`config.mk`:
```
export PLATFORM = ihp-sg13g2
export DESIGN_NAME = tanh_exp_post
export DESIGN_NICKNAME = d
export VERILOG_FILES = /design/src/rtl/sinh_cosh_pkg.sv /design/src/rtl/hyp_div_serial.sv /design/src/rtl/tanh_exp_post.sv
export SDC_FILE = /design/constraint.sdc
export NUM_CORES = 1
export LEC_CHECK = 0
export BUFFER_PORTS_ARGS = -buffer_cell sg13g2_buf_4
export CAP_MARGIN = 20
export CELL_PAD_IN_SITES_DETAIL_PLACEMENT = 1
export CELL_PAD_IN_SITES_GLOBAL_PLACEMENT = 2
export CORE_ASPECT_RATIO = 0.5
export CORE_UTILIZATION = 39
export DETAILED_ROUTE_END_ITERATION = 16
export HOLD_SLACK_MARGIN = 0.05
export PLACE_DENSITY_LB_ADDON = 0.12
export SETUP_SLACK_MARGIN = 0.05
export SLEW_MARGIN = 20
export SYNTH_ARGS = -nofsm -noshare
export SYNTH_HDL_FRONTEND = slang
export SYNTH_HIERARCHICAL = 1
export SYNTH_SLANG_ARGS = --single-unit
export TNS_END_PERCENT = 1
```
`constraint.sdc`:
```
create_clock -name clk -period 3.4 [get_ports clk]
set_input_delay 0.17 -clock clk [delete_from_list [all_inputs] [get_ports clk]]
set_output_delay 0.17 -clock clk [all_outputs]
set_load 0.1 [all_outputs]
```
`src/rtl/sinh_cosh_pkg.sv`:
```
// Shared types and constants for the sinh/cosh post-processing block.
// All data words are Q2.14 two's complement unless noted otherwise.
package sinh_cosh_pkg;
  localparam int DW    = 16;
  localparam int FRAC  = 14;
  localparam int ITERS = 16;

  localparam logic [15:0] ONE      = 16'h4000;
  localparam logic [15:0] TANH_MAX = 16'h3FFF;

  typedef enum logic [1:0] {IDLE, DIV, DONE} state_t;
endpackage

```
`src/rtl/hyp_div_serial.sv`:
```
// Unsigned restoring divider, one quotient bit per cycle over ITERS cycles.
// Upper dividend bits seed the remainder; q_ovf flags a quotient that cannot fit in ITERS bits.
module hyp_div_serial #(
  parameter int DW   = 16,
  parameter int FRAC = 14
) (
  input  logic               clk,
  input  logic               rst,
  input  logic               start,
  input  logic [DW+FRAC-1:0] dividend,
  input  logic [DW-1:0]      divisor,
  output logic               busy,
  output logic               done,
  output logic [DW-1:0]      quotient,
  output logic               q_ovf
);
  import sinh_cosh_pkg::*;

  localparam int NW = DW + FRAC;
  localparam int CW = $clog2(ITERS + 1);

  logic [DW-1:0]       rem;
  logic [DW-1:0]       dvs;
  logic [DW:0]         trial;
  logic [ITERS-1:0]    qsh;
  logic [CW-1:0]       cnt;
  logic                qbit;
  logic [NW-ITERS-1:0] hi;

  assign hi       = dividend[NW-1:ITERS];
  assign trial    = {rem, qsh[ITERS-1]};
  assign qbit     = trial >= {1'b0, dvs};
  assign busy     = cnt != '0;
  assign quotient = DW'(qsh);

  // qsh holds the unconsumed low dividend bits and collects quotient bits from the bottom
  always_ff @(posedge clk) begin
    if (rst) begin
      rem   <= '0;
      dvs   <= '0;
      qsh   <= '0;
      cnt   <= '0;
      done  <= 1'b0;
      q_ovf <= 1'b0;
    end else if (start) begin
      rem   <= DW'(hi);
      dvs   <= divisor;
      qsh   <= dividend[ITERS-1:0];
      cnt   <= CW'(ITERS);
      done  <= 1'b0;
      q_ovf <= DW'(hi) >= divisor;
    end else if (busy) begin
      rem  <= qbit ? DW'(trial - {1'b0, dvs}) : trial[DW-1:0];
      qsh  <= {qsh[ITERS-2:0], qbit};
      cnt  <= cnt - 1'b1;
      done <= (cnt == CW'(1));
    end else begin
      done <= 1'b0;
    end
  end
endmodule

```
`src/rtl/tanh_exp_post.sv`:
```
// CORDIC post-stage: tanh = sinh/cosh via a serial divider, e^x and e^-x as sum/difference.
// A one-entry hold register absorbs a sample arriving while the core is busy.
module tanh_exp_post #(
  parameter int DW   = sinh_cosh_pkg::DW,
  parameter int FRAC = sinh_cosh_pkg::FRAC
) (
  input  logic          clk,
  input  logic          rst,
  input  logic [DW-1:0] sinh,
  input  logic [DW-1:0] cosh,
  input  logic          sinh_cosh_tvalid,
  output logic [DW-1:0] tanh,
  output logic [DW:0]   exp_pos,
  output logic [DW:0]   exp_neg,
  output logic          out_tvalid,
  input  logic          out_tready,
  output logic          div_err,
  output logic          ovf
);
  import sinh_cosh_pkg::*;

  state_t        state, state_nx;
  logic          hold_vld;
  logic [DW-1:0] hold_sinh, hold_cosh;
  logic          cap_en, cap_err;
  logic [DW-1:0] cap_sinh, cap_cosh, cap_mag;
  logic          cur_neg;
  logic          div_start, div_busy, div_done, div_ovf;
  logic [DW-1:0] div_q, q_sat;

  assign out_tvalid = (state == DONE);

  // A held sample is always older than one on the input, so it goes first
  always_comb begin
    cap_sinh  = hold_vld ? hold_sinh : sinh;
    cap_cosh  = hold_vld ? hold_cosh : cosh;
    cap_en    = (hold_vld || sinh_cosh_tvalid) &&
                (state == IDLE || (state == DONE && out_tready));
    cap_err   = cap_cosh[DW-1] || (cap_cosh == '0);
    cap_mag   = cap_sinh[DW-1] ? -cap_sinh : cap_sinh;
    div_start = cap_en && !cap_err;
    q_sat     = (div_ovf || div_q > DW'(TANH_MAX)) ? DW'(TANH_MAX) : div_q;
  end

  always_comb begin
    state_nx = state;
    case (state)
      IDLE:    if (cap_en) state_nx = DIV;
      DIV:     if (div_err || (div_done && !div_busy)) state_nx = DONE;
      DONE:    if (out_tready) state_nx = cap_en ? DIV : IDLE;
      default: state_nx = IDLE;
    endcase
  end

  always_ff @(posedge clk) begin
    if (rst) begin
      state     <= IDLE;
      hold_vld  <= 1'b0;
      hold_sinh <= '0;
      hold_cosh <= '0;
      tanh      <= '0;
      exp_pos   <= '0;
      exp_neg   <= '0;
      div_err   <= 1'b0;
      cur_neg   <= 1'b0;
      ovf       <= 1'b0;
    end else begin
      state <= state_nx;
      if (cap_en) begin
        exp_pos <= {cap_sinh[DW-1], cap_sinh} + {cap_cosh[DW-1], cap_cosh};
        exp_neg <= {cap_cosh[DW-1], cap_cosh} - {cap_sinh[DW-1], cap_sinh};
        div_err <= cap_err;
        cur_neg <= cap_sinh[DW-1];
        tanh    <= '0;
      end
      if (state == DIV && !div_err && div_done)
        tanh <= cur_neg ? -q_sat : q_sat;
      // Draining and refilling the hold in the same cycle never loses a sample
      if (cap_en && hold_vld) begin
        hold_vld  <= sinh_cosh_tvalid;
        hold_sinh <= sinh;
        hold_cosh <= cosh;
      end else if (!cap_en && sinh_cosh_tvalid) begin
        if (!hold_vld) begin
          hold_vld  <= 1'b1;
          hold_sinh <= sinh;
          hold_cosh <= cosh;
        end else begin
          ovf <= 1'b1;
        end
      end
    end
  end

  hyp_div_serial #(.DW(DW), .FRAC(FRAC)) u_div (
    .clk      (clk),
    .rst      (rst),
    .start    (div_start),
    .dividend ({cap_mag, {FRAC{1'b0}}}),
    .divisor  (cap_cosh),
    .busy     (div_busy),
    .done     (div_done),
    .quotient (div_q),
    .q_ovf    (div_ovf)
  );
endmodule

```
# [After elaboration in Yosys (flattened, before gate mapping)]
# Cells that the tools add are included.
[op_classes] reduce_logical=27 n_bitwise=2 add_sub_neg=6 n_mux=25 n_lt_le_gt_ge=3 n_eq_ne=6
[ops] operator="$mux W16" count=14
[ops] operator="$neg A16 Y16" count=2
[ops] operator="$mux W14" count=2
[ops] operator="$add A16 B16 Y17" count=1
[ops] operator="$ge A17 B16 Y1" count=1
[ops] operator="$sub A16 B16 Y17" count=1
[ops] operator="$ge A14 B16 Y1" count=1
[ops] operator="$gt A16 B14 Y1 const B" count=1
[ops] operator="$logic_not A16 Y1" count=1
[ops] operator="$sub A16 B16 Y16" count=1
[ops] operator="$mux W5" count=2
[ops] operator="$logic_and A1 B1 Y1" count=8
[ops] operator="$mux W2" count=3
[ops] operator="$pmux W2 S3" count=1
[ops] operator="$reduce_and A3 Y1" count=2
[ops] operator="$reduce_bool A2 Y1" count=3
[ops] operator="$eq A5 B1 Y1 const B" count=1
[ops] operator="$logic_or A1 B1 Y1" count=5
[ops] operator="$reduce_bool A5 Y1" count=1
[ops] operator="$sub A5 B1 Y5 const B" count=1
[ops] operator="$logic_not A1 Y1" count=4
[ops] operator="$ne A2 B2 Y1 const B" count=2
[ops] operator="$mux W1" count=3
[ops] operator="$reduce_or A3 Y1" count=1
[ops] operator="other kinds (6)" count=7
[word_totals] ff_bits=143 input_bits=36 output_inout_bits=53

# [Depth between registers and ports, before layout]
# Gate-level depths: netlist of run 1.
[logic_depth] ltp_word=8 mapped_depth=22 ltp_nobuf=19

# [Modules after synthesis]
# Netlist of run 1, hierarchy kept.
[by_module_without_submodules] module="tanh_exp_post" area_per_inst_um2=11654.8 n_inst=1 cells_each=849
[by_module_without_submodules] module="hyp_div_serial" area_per_inst_um2=7461.9 n_inst=1 cells_each=545

# [Worst setup path after synthesis of run 1]
# OpenSTA, ideal clock, no wires.
[synth_path] path_type="register to register" from="register hold_vld" to="register u_div.q_ovf" path_slack_ns=0.922 synth_period_minus_slack_ns=2.478 n_path_buf=4 path_stages_with_launch=22 arrival_ns=2.357 setup_time_ns=0.121 cell_sequence="dfrbpq_1 buf_16 buf_8 buf_8 buf_8 mux2_1 nor3_2 nand3_1 or3_1 nor3_2 nand2b_1 or2_1 nand2_1 xnor2_1 nor2b_1 or2_1 or3_1 a21oi_1 nor3_1 o21ai_1 a22oi_1 or3_1"
[synth_via] elab_cells_between_ends=11 cone_classes="add/sub (1); order compare (1); mux (3); reduce/logical (6)"
[synth_rtl] element="start: declaration" line_no="tanh_exp_post.sv:23" rtl="logic hold_vld;"
[synth_rtl] element="start signal: assignment" line_no="tanh_exp_post.sv:80" rtl="hold_vld <= sinh_cosh_tvalid;"
[synth_rtl] element="$mux W16 (*)"
[synth_rtl] element="$neg A16 Y16" line_no="tanh_exp_post.sv:40" rtl="cap_mag = cap_sinh[DW-1] ? -cap_sinh : cap_sinh;"
[synth_rtl] element="$mux W16 (*)" line_no="tanh_exp_post.sv:40"
[synth_rtl] element="via cap_mag[13]" line_no="tanh_exp_post.sv:26" rtl="logic [DW-1:0] cap_sinh, cap_cosh, cap_mag;"
[synth_rtl] element="$ge A14 B16 Y1 (*)" line_no="hyp_div_serial.sv:51" rtl="q_ovf <= DW'(hi) >= divisor;"
[synth_rtl] element="end signal: assignment" line_no="hyp_div_serial.sv:51"
[synth_rtl] element="end: declaration" line_no="hyp_div_serial.sv:15" rtl="output logic q_ovf"
# Mark *: on every way through the listed nets, which the timed path passes. The rest lies on a longest branch.
# A chain may end at the register's enable or synchronous reset.

# [Worst setup path after layout of run 1]
# Same ends and word-level chain as after synthesis.

==> flow_metrics.py, run 1 <==
metrics = {
    "sta": {
        "slew_headroom_pct": 75.2,
        "skew_ns": 0.00761,
        "hold_violations": 0,
        "rsz0062_at_grt": "false",
        "setup_tns_ns": 0,
        "finalCritPeriodShare_pct": 86.4,
        "report.final.slew_viol_count": 0,
        "fmax_mhz": 340,
        "final-setup-viol-count": 0,
        "worstMarginPinSlew_ns": 0.623,
        "drv_fanout": 1,
        "period_minus_slack_ns": 2.94,
    },
    "worst_setup_path": {
        "crit_type": "reg -> reg",
        "cp_data_required_time_ns": 3.58,
        "arrival_ns": 3.12,
        "ff2ff_path_depth": 19,
        "reg2reg_slack_ns": 0.46,
        "start_kind": "flip-flop",
        "end_kind": "flip-flop",
        "r2r-end": "u_div/q_ovf",
        "cp_max_fo": 8,
        "timing.rr.start": "hold_vld",
    },
    "yosys": {
        "ys_warn_count": 4,
        "synth_area_leaders": "dfrbpq_1 36%, nand2_1 7.8%, a21oi_1 7.5%, nor2_1 5.0%, o21ai_1 4.4%",
        "synth_area_sq_um": 19100,
        "synth_area_leader_cell": "dfrbpq_1",
        "synth-compound-area-share_pct": 18.1,
        "yosysMostFrequentCell": "nand2_1",
        "yosysUniqueCellTypes": 43,
        "synth_top_area_share_pct": 36.1,
        "yosys.area_share.simple_pct": 28.7,
        "synth-seq-cells": 141,
        "synthFlopType": "dfrbpq_1",
        "ys_seq_area_share_pct": 36.1,
        "avgSynthCellArea_sq_um": 13.7,
        "synth_comb_area_leader": "simple AND/OR/NAND/NOR gates",
        "synthCells": 1394,
        "muxShareOfSynthArea_pct": 3.15,
        "synthXorXnorAreaFrac_pct": 5.85,
        "synth_common_cells": "205 x nand2_1, 157 x a21oi_1, 141 x dfrbpq_1",
    },
    "pwr": {
        "seq_power_share_pct": 33.9,
        "p_sw_share_pct": 31.4,
        "cellLeakagePower_uw": 1.52,
        "irDropWorstVdd_mv": 4.97,
        "power_frac_comb_pct": 30.8,
        "total_power_uw": 8130,
        "power_switching_uw": 2550,
        "p_clk_share_pct": 35.4,
        "power.density_nw_per_um2": 343,
        "internal-power_uw": 5570,
    },
    "detailed_routing": {
        "drt_wl_total_um": 48900,
        "via_count": 10200,
        "wirelength_metal2_um": 25400,
        "drt-pass1-iter-count": 5,
        "postRouteAntennaNets": 0,
        "dr_wl_metal4_um": 738,
        "wl_per_cell_um": 28.6,
        "drc": 0,
        "drt_iter0_markers": 472,
        "route.metal3.wl_um": 22800,
        "via_per_inst": 5.95,
    },
    "clocking": {
        "cts_resized": 0,
        "clk_pin_slew_ns": 0.02,
        "numCtsBuffers": 49,
        "cts_tree": "done",
        "htreeDepth": 5,
        "root_buffer": "buf_16",
        "clk_latency_ns": 0.30,
        "cts.sink_count": 141,
        "clockBufferDepth": 3,
    },
    "run": {
        "maxCapViolCount": 0,
    },
    "placement": {
        "place_area_sq_um": 21000,
        "port_buffers": 88,
        "dp_hpwl_um": 38800,
        "gp_congestion": 0.485,
    },
    "run_status": {
        "failed_checks": "max-fanout violations",
        "status": "complete, but fails checks",
    },
    "hold_path": {
        "min_path_type": "in -> reg",
        "hold_end": "hold_sinh[13]",
        "hp-start": "sinh[13]",
        "holdPathStages": 3,
    },
    "floorplanning": {
        "dieHeight_um": 192,
        "num_io_pins": 89,
        "die_x_um": 348,
        "placeableCoreArea_sq_um": 48400,
        "die_area_sq_um": 66700,
        "start_util_pct": 39.5,
        "rows": 41,
        "nWellTaps": 0,
    },
    "global_routing": {
        "grt_pass1_vias": 10800,
        "antenna_found_initial": 0,
        "grt_first_pass_wirelength_um": 75500,
        "groute.usage.overall_pct": 9.70,
        "grt.overflow.total": 0,
        "grt_start_max_net_pins": 17,
    },
    "finish": {
        "num-nets-final": 1734,
        "fillers": 3458,
        "drive_above_1_share_pct": 11.3,
        "fin_area_sq_um": 23700,
        "n_antenna_cell": 0,
        "area_delta_synth_final_pct": 23.9,
    },
}
## how the worst max path moves through the flow
stage	slack (ns)	startpoint	to	cells past startpoint
2_1_floorplan	0.92	hold_vld	u_div/q_ovf	21
3_3_place_gp	0.66	hold_vld	u_div/q_ovf	19
3_5_place_dp	0.53	hold_vld	u_div/q_ovf	19
4_1_cts	0.51	hold_vld	u_div/q_ovf	19
5_1_grt	0.22	hold_vld	u_div/q_ovf	19
6_report	0.46	hold_vld	u_div/q_ovf	19
## repair_timing
item	4_1_cts	5_1_grt
hold buffers	22	0
setup buffers	0	0
hold endpoints to repair	22	0
## area by class of cell
type                       count  area, sq um  area share, %
inverter                      46          256           1.08
tie                          155         1120           4.75
sequential                   141         6910           29.2
clock inverter                13         70.8          0.299
multi-input combinational   1086        10700           45.0
clock buffer                  49         2220           9.38
timing repair buffer         219         2440           10.3
## through the flow
step / setup WS, ns / instances / hold slack [ns] / util [%]
finish: 0.461 / 1709 / 0.0848 / 48.9
global route: 0.216 / 1709 / 0.0565 / 48.9
CTS: 0.507 / 1709 / 0.0508 / 48.9
detailed placement: 0.533 / 1625 / 0.288 / 43.4
global placement: 0.663 / 1625 / 0.283 / 43.4
floorplan: 0.922 / 1546 / 0.272 / -
## cells in the final DEF (no fill, tap or decap), types with 22 or more instances in the layout
cell type and count:
dlygate4sd3_1 22, mux2_1 31, and2_1 24, inv_1 56, nand3_1 28, nand2_1 205, buf_16 49, dfrbpq_1 141
o21ai_1 92, xnor2_1 51, xor2_1 26, nor3_1 48, buf_1 107, nand2b_1 49, a21o_1 25, nor2_1 133
tiehi 141, nor2b_1 35, a21oi_1 157, buf_4 89, a22oi_1 43
## power by group through the flow
stage / Clock [uW] / Combinational, uW / Sequential (uW)
2_1_floorplan: 0 / 1820 / 2920
3_3_place_gp: 0 / 2400 / 2760
3_5_place_dp: 0 / 2460 / 2770
4_1_cts: 2900 / 2500 / 2750
5_1_grt: 2980 / 2740 / 2780
6_report: 2870 / 2500 / 2750
## per-layer routing
layer | global-route usage, % | vias to the layer above | part of all wire [%]
Metal2 | 23.0 | 4719 | 52
Metal3 | 16.4 | 152 | 47
Metal4 | 0.0325 | 3 | 1.5
Metal5 | 0 | - | 0.035
Metal1 | - | 5294 | -
## state kept, by name, summed over array words and instances (netlist names), 2 cells and up
| register | cells |
|---|---|
| exp_pos | 17 |
| exp_neg | 16 |
| hold_cosh | 16 |
| hold_sinh | 16 |
| u_div/dvs | 16 |
| u_div/quotient | 16 |
| u_div/rem | 16 |
| tanh | 15 |
| u_div/cnt | 5 |
| state | 2 |
## critical path: stages, from the launching register on
cell      delay (ns)
dfrbpq_1        0.26
buf_1           0.19
mux2_1          0.23
or2_1           0.15
nor3_2          0.12
nand3_1         0.19
or3_1           0.21
nor3_2          0.10
nand2b_1        0.09
or2_1           0.13
nand2_1         0.06
xnor2_1         0.17
nor2b_1         0.17
or2_1           0.13
or3_1           0.09
a21oi_1         0.08
nor4_1          0.17
o21ai_1         0.09
a22oi_1         0.09
or3_1           0.09
## kinds of logic after synthesis
kind of cell           after synthesis
other                                3
buffers and inverters              164
flip-flops                         141
multiplexers                        33
XOR/XNOR                            77
AND/OR/NAND/NOR                    630
AO/OA/AOI/OAI                      346
No activity file was read; power rests on OpenSTA's default activity.
==> run 2, diff against run 1 <==
==> constraint.sdc (replaced) <==
create_clock -name clk -period 3 [get_ports clk]
set_input_delay 0.15 -clock clk [delete_from_list [all_inputs] [get_ports clk]]
set_output_delay 0.15 -clock clk [all_outputs]
set_load 0.1 [all_outputs]
==> run 2 against run 1 <==
Highest routed layer unchanged. Worst hold slack lost 0.0016 ns. Critical endpoint unchanged. Non-clock buffer count grew 19. First-iteration DRC count grew 1.9%. Die area is the same. Critical path depth is the same. The run still ends with max-fanout violations unresolved. Sequential share of layout area shrank 0.31 points.
==> flow_metrics.py, run 2 (synthesis results as in run 1) <==
metrics = {
    "sta": {
        "fmax_mhz": 361,
        "period_minus_slack_ns": 2.77,
        "setup_tns_ns": 0,
        "hold_violations": 0,
        "rsz0062_at_grt": "true",
        "drv_fanout": 1,
        "skew_ns": 0.0121,
        "report.final.slew_viol_count": 0,
        "final-setup-viol-count": 0,
        "slew_headroom_pct": 81.4,
        "finalCritPeriodShare_pct": 92.4,
        "worstMarginPinSlew_ns": 0.466,
    },
    "clocking": {
        "clockBufferDepth": 3,
        "clk_pin_slew_ns": 0.02,
        "cts.sink_count": 141,
        "cts_tree": "done",
        "numCtsBuffers": 49,
        "htreeDepth": 5,
        "clk_latency_ns": 0.30,
        "root_buffer": "buf_16",
    },
    "pwr": {
        "power.density_nw_per_um2": 384,
        "irDropWorstVdd_mv": 13.3,
        "cellLeakagePower_uw": 1.51,
    },
    "worst_setup_path": {
        "cp_slowest_cell": "mux2_2",
        "crit_chain": "buf_2, mux2_2, or2_1, nor3_2, nand3_1, or3_1, nor3_2, nand2b_1, or2_1, nand2_1, xnor2_1, nor2b_1, or2_1, nand2b_1, a21oi_1, nor4_2, o21ai_1, a22oi_1, or3_1",
        "cp_data_required_time_ns": 3.18,
        "timing.rr.start": "hold_vld",
        "start_kind": "flip-flop",
        "end_kind": "flip-flop",
        "cp_max_fo": 6,
        "reg2reg_slack_ns": 0.23,
        "path_common_cell": "or2_1",
        "arrival_ns": 2.95,
        "startpoint": "hold_vld",
        "crit_type": "reg -> reg",
        "crit_path_max_incr_delay_ns": 0.22,
    },
    "global_routing": {
        "grt.overflow.total": 0,
        "grt_start_max_net_pins": 17,
        "antenna_found_initial": 0,
        "grt_pass1_vias": 11000,
        "grt_first_pass_wirelength_um": 75500,
        "groute.usage.overall_pct": 9.59,
    },
    "floorplanning": {
        "rows": 41,
        "nWellTaps": 0,
        "start_util_pct": 39.5,
        "placeableCoreArea_sq_um": 48400,
        "dieHeight_um": 192,
        "num_io_pins": 89,
        "die_area_sq_um": 66700,
        "die_x_um": 348,
    },
    "detailed_routing": {
        "route.metal3.wl_um": 22300,
        "wl_per_cell_um": 27.9,
        "wirelength_metal2_um": 25200,
        "via_per_inst": 5.88,
        "postRouteAntennaNets": 0,
        "drt_iter0_markers": 481,
        "dr_wl_metal4_um": 696,
        "drt_wl_total_um": 48200,
        "drt-pass1-iter-count": 5,
        "drc": 0,
        "via_count": 10200,
    },
    "placement": {
        "place_area_sq_um": 21000,
        "gp_congestion": 0.484,
        "dp_hpwl_um": 38500,
        "port_buffers": 88,
    },
    "run": {
        "maxCapViolCount": 0,
    },
    "finish": {
        "regMostFlops": "exp_pos",
        "final_cell_mix": "205 x nand2_1, 157 x a21oi_1, 141 x dfrbpq_1, 141 x tiehi, 133 x nor2_1",
        "area_delta_synth_final_pct": 25.3,
        "n_antenna_cell": 0,
        "fin_area_sq_um": 23900,
        "num-nets-final": 1753,
        "mostFrequentLayoutCell": "nand2_1",
        "largest_register_ffs": 17,
        "drive_above_1_share_pct": 11.5,
        "fin_util_pct": 49.4,
    },
    "run_status": {
        "failed_checks": "max-fanout violations",
        "status": "complete, but fails checks",
    },
    "hold_path": {
        "hp-start": "sinh_cosh_tvalid",
        "min_path_type": "in -> reg",
    },
}
run 2: cell types whose count changed in the layout (fill, tap and decap cells not counted):
cell           delta
buf_2             +4
nor3_1            -1
nor3_2            +1
buf_4             -1
nor4_2            +1
mux2_1            -1
nor4_1            -1
dlygate4sd3_1    +11
buf_1             +5
mux2_2            +1
run 2: final cells by class:
type | count | area, sq um
Clock buffer | 49 | 2220
Clock inverter | 13 | 70.8
Fill cell | 3429 | 24500
Inverter | 46 | 256
Multi-Input combinational cell | 1086 | 10700
Sequential cell | 141 | 6910
Tie cell | 155 | 1120
Timing Repair Buffer | 238 | 2670
run 2: worst max-delay path: cells and delay by family (launching register included):
kind / cells / cell delay [ns]
and+or+nand+nor: 13 / 1.68
AOI/OAI and AO/OA: 3 / 0.31
muxes: 1 / 0.22
DFF: 1 / 0.20
buffers and inverters: 1 / 0.13
xor gates and xnor gates: 1 / 0.12
run 2: metrics by stage:
stage               setup slack, ns  power [uW]  instances  hold slack [ns]
CTS                          0.0881        9230       1722           0.0612
finish                        0.229        9210       1728           0.0832
global placement              0.357        5860       1627            0.280
detailed placement            0.126        5930       1627            0.289
global route                0.00841        9650       1728           0.0930
floorplan                     0.522        5380       1546            0.260
run 2: worst paths after layout:
check | to | cells past startpoint
max | u_div/q_ovf | 19
min reg2reg | hold_cosh[10] | 2
max reg2reg | u_div/q_ovf | 19
min | ovf | 3
run 2: report_power, final:
group	total (uW)	internal [uW]	switching, uW
combinational	2840	1030	1810
sequential	3110	2930	188
clock	3250	2380	873
run 2: repair_timing:
action / 4_1_cts / 5_1_grt
setup buffers: 0 / 6
hold buffers: 33 / 0
resized for setup: 0 / 6
endpoints found under the hold margin: 35 / 0
endpoints found under the setup margin: 0 / 3
run 2: routing by layer:
metal   GRT usage, %  vias to the layer above  part of all wire, %
Metal4        0.0845                        3                  1.4
Metal2          22.7                     4686                   52
Metal3          16.2                      126                   46
Metal5             0                        -                0.015
Metal1             -                     5350                    -
==> run 3, diff against run 2 <==
--- a/config.mk
+++ b/config.mk
@@ -11,9 +11,11 @@
 export CELL_PAD_IN_SITES_GLOBAL_PLACEMENT = 2
 export CORE_ASPECT_RATIO = 0.5
 export CORE_UTILIZATION = 39
+export CTS_CLUSTER_DIAMETER = 40
 export DETAILED_ROUTE_END_ITERATION = 16
 export HOLD_SLACK_MARGIN = 0.05
 export PLACE_DENSITY_LB_ADDON = 0.12
+export REMOVE_ABC_BUFFERS = 1
 export SETUP_SLACK_MARGIN = 0.05
 export SLEW_MARGIN = 20
 export SYNTH_ARGS = -nofsm -noshare
==> run 3 against run 2 <==
Cell count hardly changed. Global-route usage is 0.32 points lower. Sequential power hardly changed. Flip-flop and latch count stayed put. Power is 0.30% lower. Die area stayed put. Register-to-register slack hardly changed. The flow still finishes with violations (max-fanout violations). Critical endpoint unchanged.
==> flow_metrics.py, run 3 (synthesis results as in run 1) <==
metrics = {
    "run_status": {
        "status": "complete, but fails checks",
        "failed_checks": "max-fanout violations",
    },
    "sta": {
        "final-setup-viol-count": 0,
        "slew_headroom_pct": 73.7,
        "hold_violations": 0,
        "setup_ws_ns": 0.228,
        "skew_ns": 0.00551,
        "fmax_mhz": 361,
        "holdWs_ns": 0.0852,
        "rsz0062_at_grt": "false",
        "report.final.slew_viol_count": 0,
        "period_minus_slack_ns": 2.77,
        "worstMarginPinSlew_ns": 0.660,
        "finalCritPeriodShare_pct": 92.4,
        "drv_fanout": 1,
    },
    "global_routing": {
        "groute.usage.overall_pct": 9.27,
        "grt.overflow.total": 0,
        "antenna_found_initial": 0,
        "grt_start_max_net_pins": 17,
        "grt_first_pass_wirelength_um": 72800,
        "grt_pass1_vias": 10600,
    },
    "floorplanning": {
        "start_util_pct": 39.5,
        "die_area_sq_um": 66700,
        "dieHeight_um": 192,
        "rows": 41,
        "nWellTaps": 0,
        "placeableCoreArea_sq_um": 48400,
        "num_io_pins": 89,
        "die_x_um": 348,
    },
    "detailed_routing": {
        "drt_iter0_markers": 483,
        "via_count": 10100,
        "dr_wl_metal4_um": 662,
        "drt_wl_total_um": 47100,
        "drc": 0,
        "postRouteAntennaNets": 0,
        "drt-pass1-iter-count": 5,
        "via_per_inst": 5.86,
        "wirelength_metal2_um": 24300,
        "wl_per_cell_um": 27.3,
        "route.metal3.wl_um": 22100,
    },
    "finish": {
        "n_antenna_cell": 0,
        "num-nets-final": 1752,
        "multi_input_area_sq_um": 10700,
        "fillers": 3446,
        "drive_above_1_share_pct": 11.5,
        "final_cells": 1727,
        "seqCellArea_sq_um": 6910,
        "area_delta_synth_final_pct": 25.1,
        "largest_register_ffs": 17,
        "fin_util_pct": 49.4,
        "final_cell_mix": "205 x nand2_1, 157 x a21oi_1, 141 x dfrbpq_1, 141 x tiehi, 133 x nor2_1",
        "mostFrequentLayoutCell": "nand2_1",
        "regMostFlops": "exp_pos",
    },
    "worst_setup_path": {
        "cp_data_required_time_ns": 3.18,
        "arrival_ns": 2.95,
        "start_kind": "flip-flop",
        "end_kind": "flip-flop",
        "cp_max_fo": 8,
        "crit_type": "reg -> reg",
    },
    "placement": {
        "gp_congestion": 0.487,
        "place_ws_ns": 0.217,
        "dp_hpwl_um": 37000,
        "placedCellCount": 1631,
        "port_buffers": 88,
    },
    "clocking": {
        "clk_latency_ns": 0.30,
        "clk_pin_slew_ns": 0.02,
        "clockBufferDepth": 3,
        "htreeDepth": 5,
        "cts_tree": "done",
        "numCtsBuffers": 49,
        "root_buffer": "buf_16",
        "cts.sink_count": 141,
    },
    "pwr": {
        "total_power_uw": 9180,
        "irDropWorstVdd_mv": 10.7,
        "cellLeakagePower_uw": 1.51,
        "power.density_nw_per_um2": 384,
    },
    "hold_path": {
        "min_path_type": "in -> reg",
    },
    "run": {
        "maxCapViolCount": 0,
    },
}
## run 3: report_power, final
part / internal (uW) / switching [uW]
clock: 2380 / 868
combinational: 1030 / 1800
sequential: 2930 / 184
total: 6330 / 2850
## run 3: what timing repair did
item,in CTS,in global routing
endpoints found under the hold margin,31,0
setup endpoints to repair,0,1
setup buffers,0,1
hold buffers,33,0
gates resized for setup,0,2
## run 3: path summary, 6_finish.rpt
path | start | end | slack, ns | cells past startpoint
worst max-delay path | hold_vld | u_div/q_ovf | 0.23 | 17
worst min register to register | hold_sinh[11] | hold_sinh[11] | 0.29 | 2
worst max register to register | hold_vld | u_div/q_ovf | 0.23 | 17
worst min-delay path | sinh[1] | hold_sinh[1] | 0.09 | 3
## run 3: final cells by class
class,instances,area share (%)
Inverter,46,1.07
Multi-Input combinational cell,1086,44.6
Sequential cell,141,28.9
Clock buffer,49,9.29
Tie cell,155,4.70
Clock inverter,13,0.296
Timing Repair Buffer,237,11.2
## run 3: metal layers
metal	up-vias	global-route usage, %	share of wire, %
Metal5	-	0	0.053
Metal4	6	0	1.4
Metal3	125	15.9	47
Metal2	4653	21.8	52
Metal1	5340	-	-
## run 3: stage by stage
| stage | instance area [sq um] | setup TNS (ns) |
|---|---|---|
| 2_1_floorplan | 19000 | -109.11 |
| 3_3_place_gp | 21100 | 0 |
| 3_5_place_dp | 21100 | 0 |
| 4_1_cts | 23900 | 0 |
| 5_1_grt | 23900 | 0 |
| 6_report | 23900 | 0 |
## run 3: worst max-delay path, stage by stage, from the launching register on
cell and delay (ns):
dfrbpq_1 0.24, buf_2 0.18, buf_1 0.24, buf_1 0.20
mux2_1 0.25, nor3_2 0.14, nand2b_1 0.11, or2_1 0.14
nand2_1 0.05, xnor2_1 0.13, nor2b_1 0.18, or2_1 0.14
or3_1 0.09, a21oi_1 0.08, nor4_1 0.18, o21ai_1 0.10
a22oi_1 0.09, or3_1 0.10
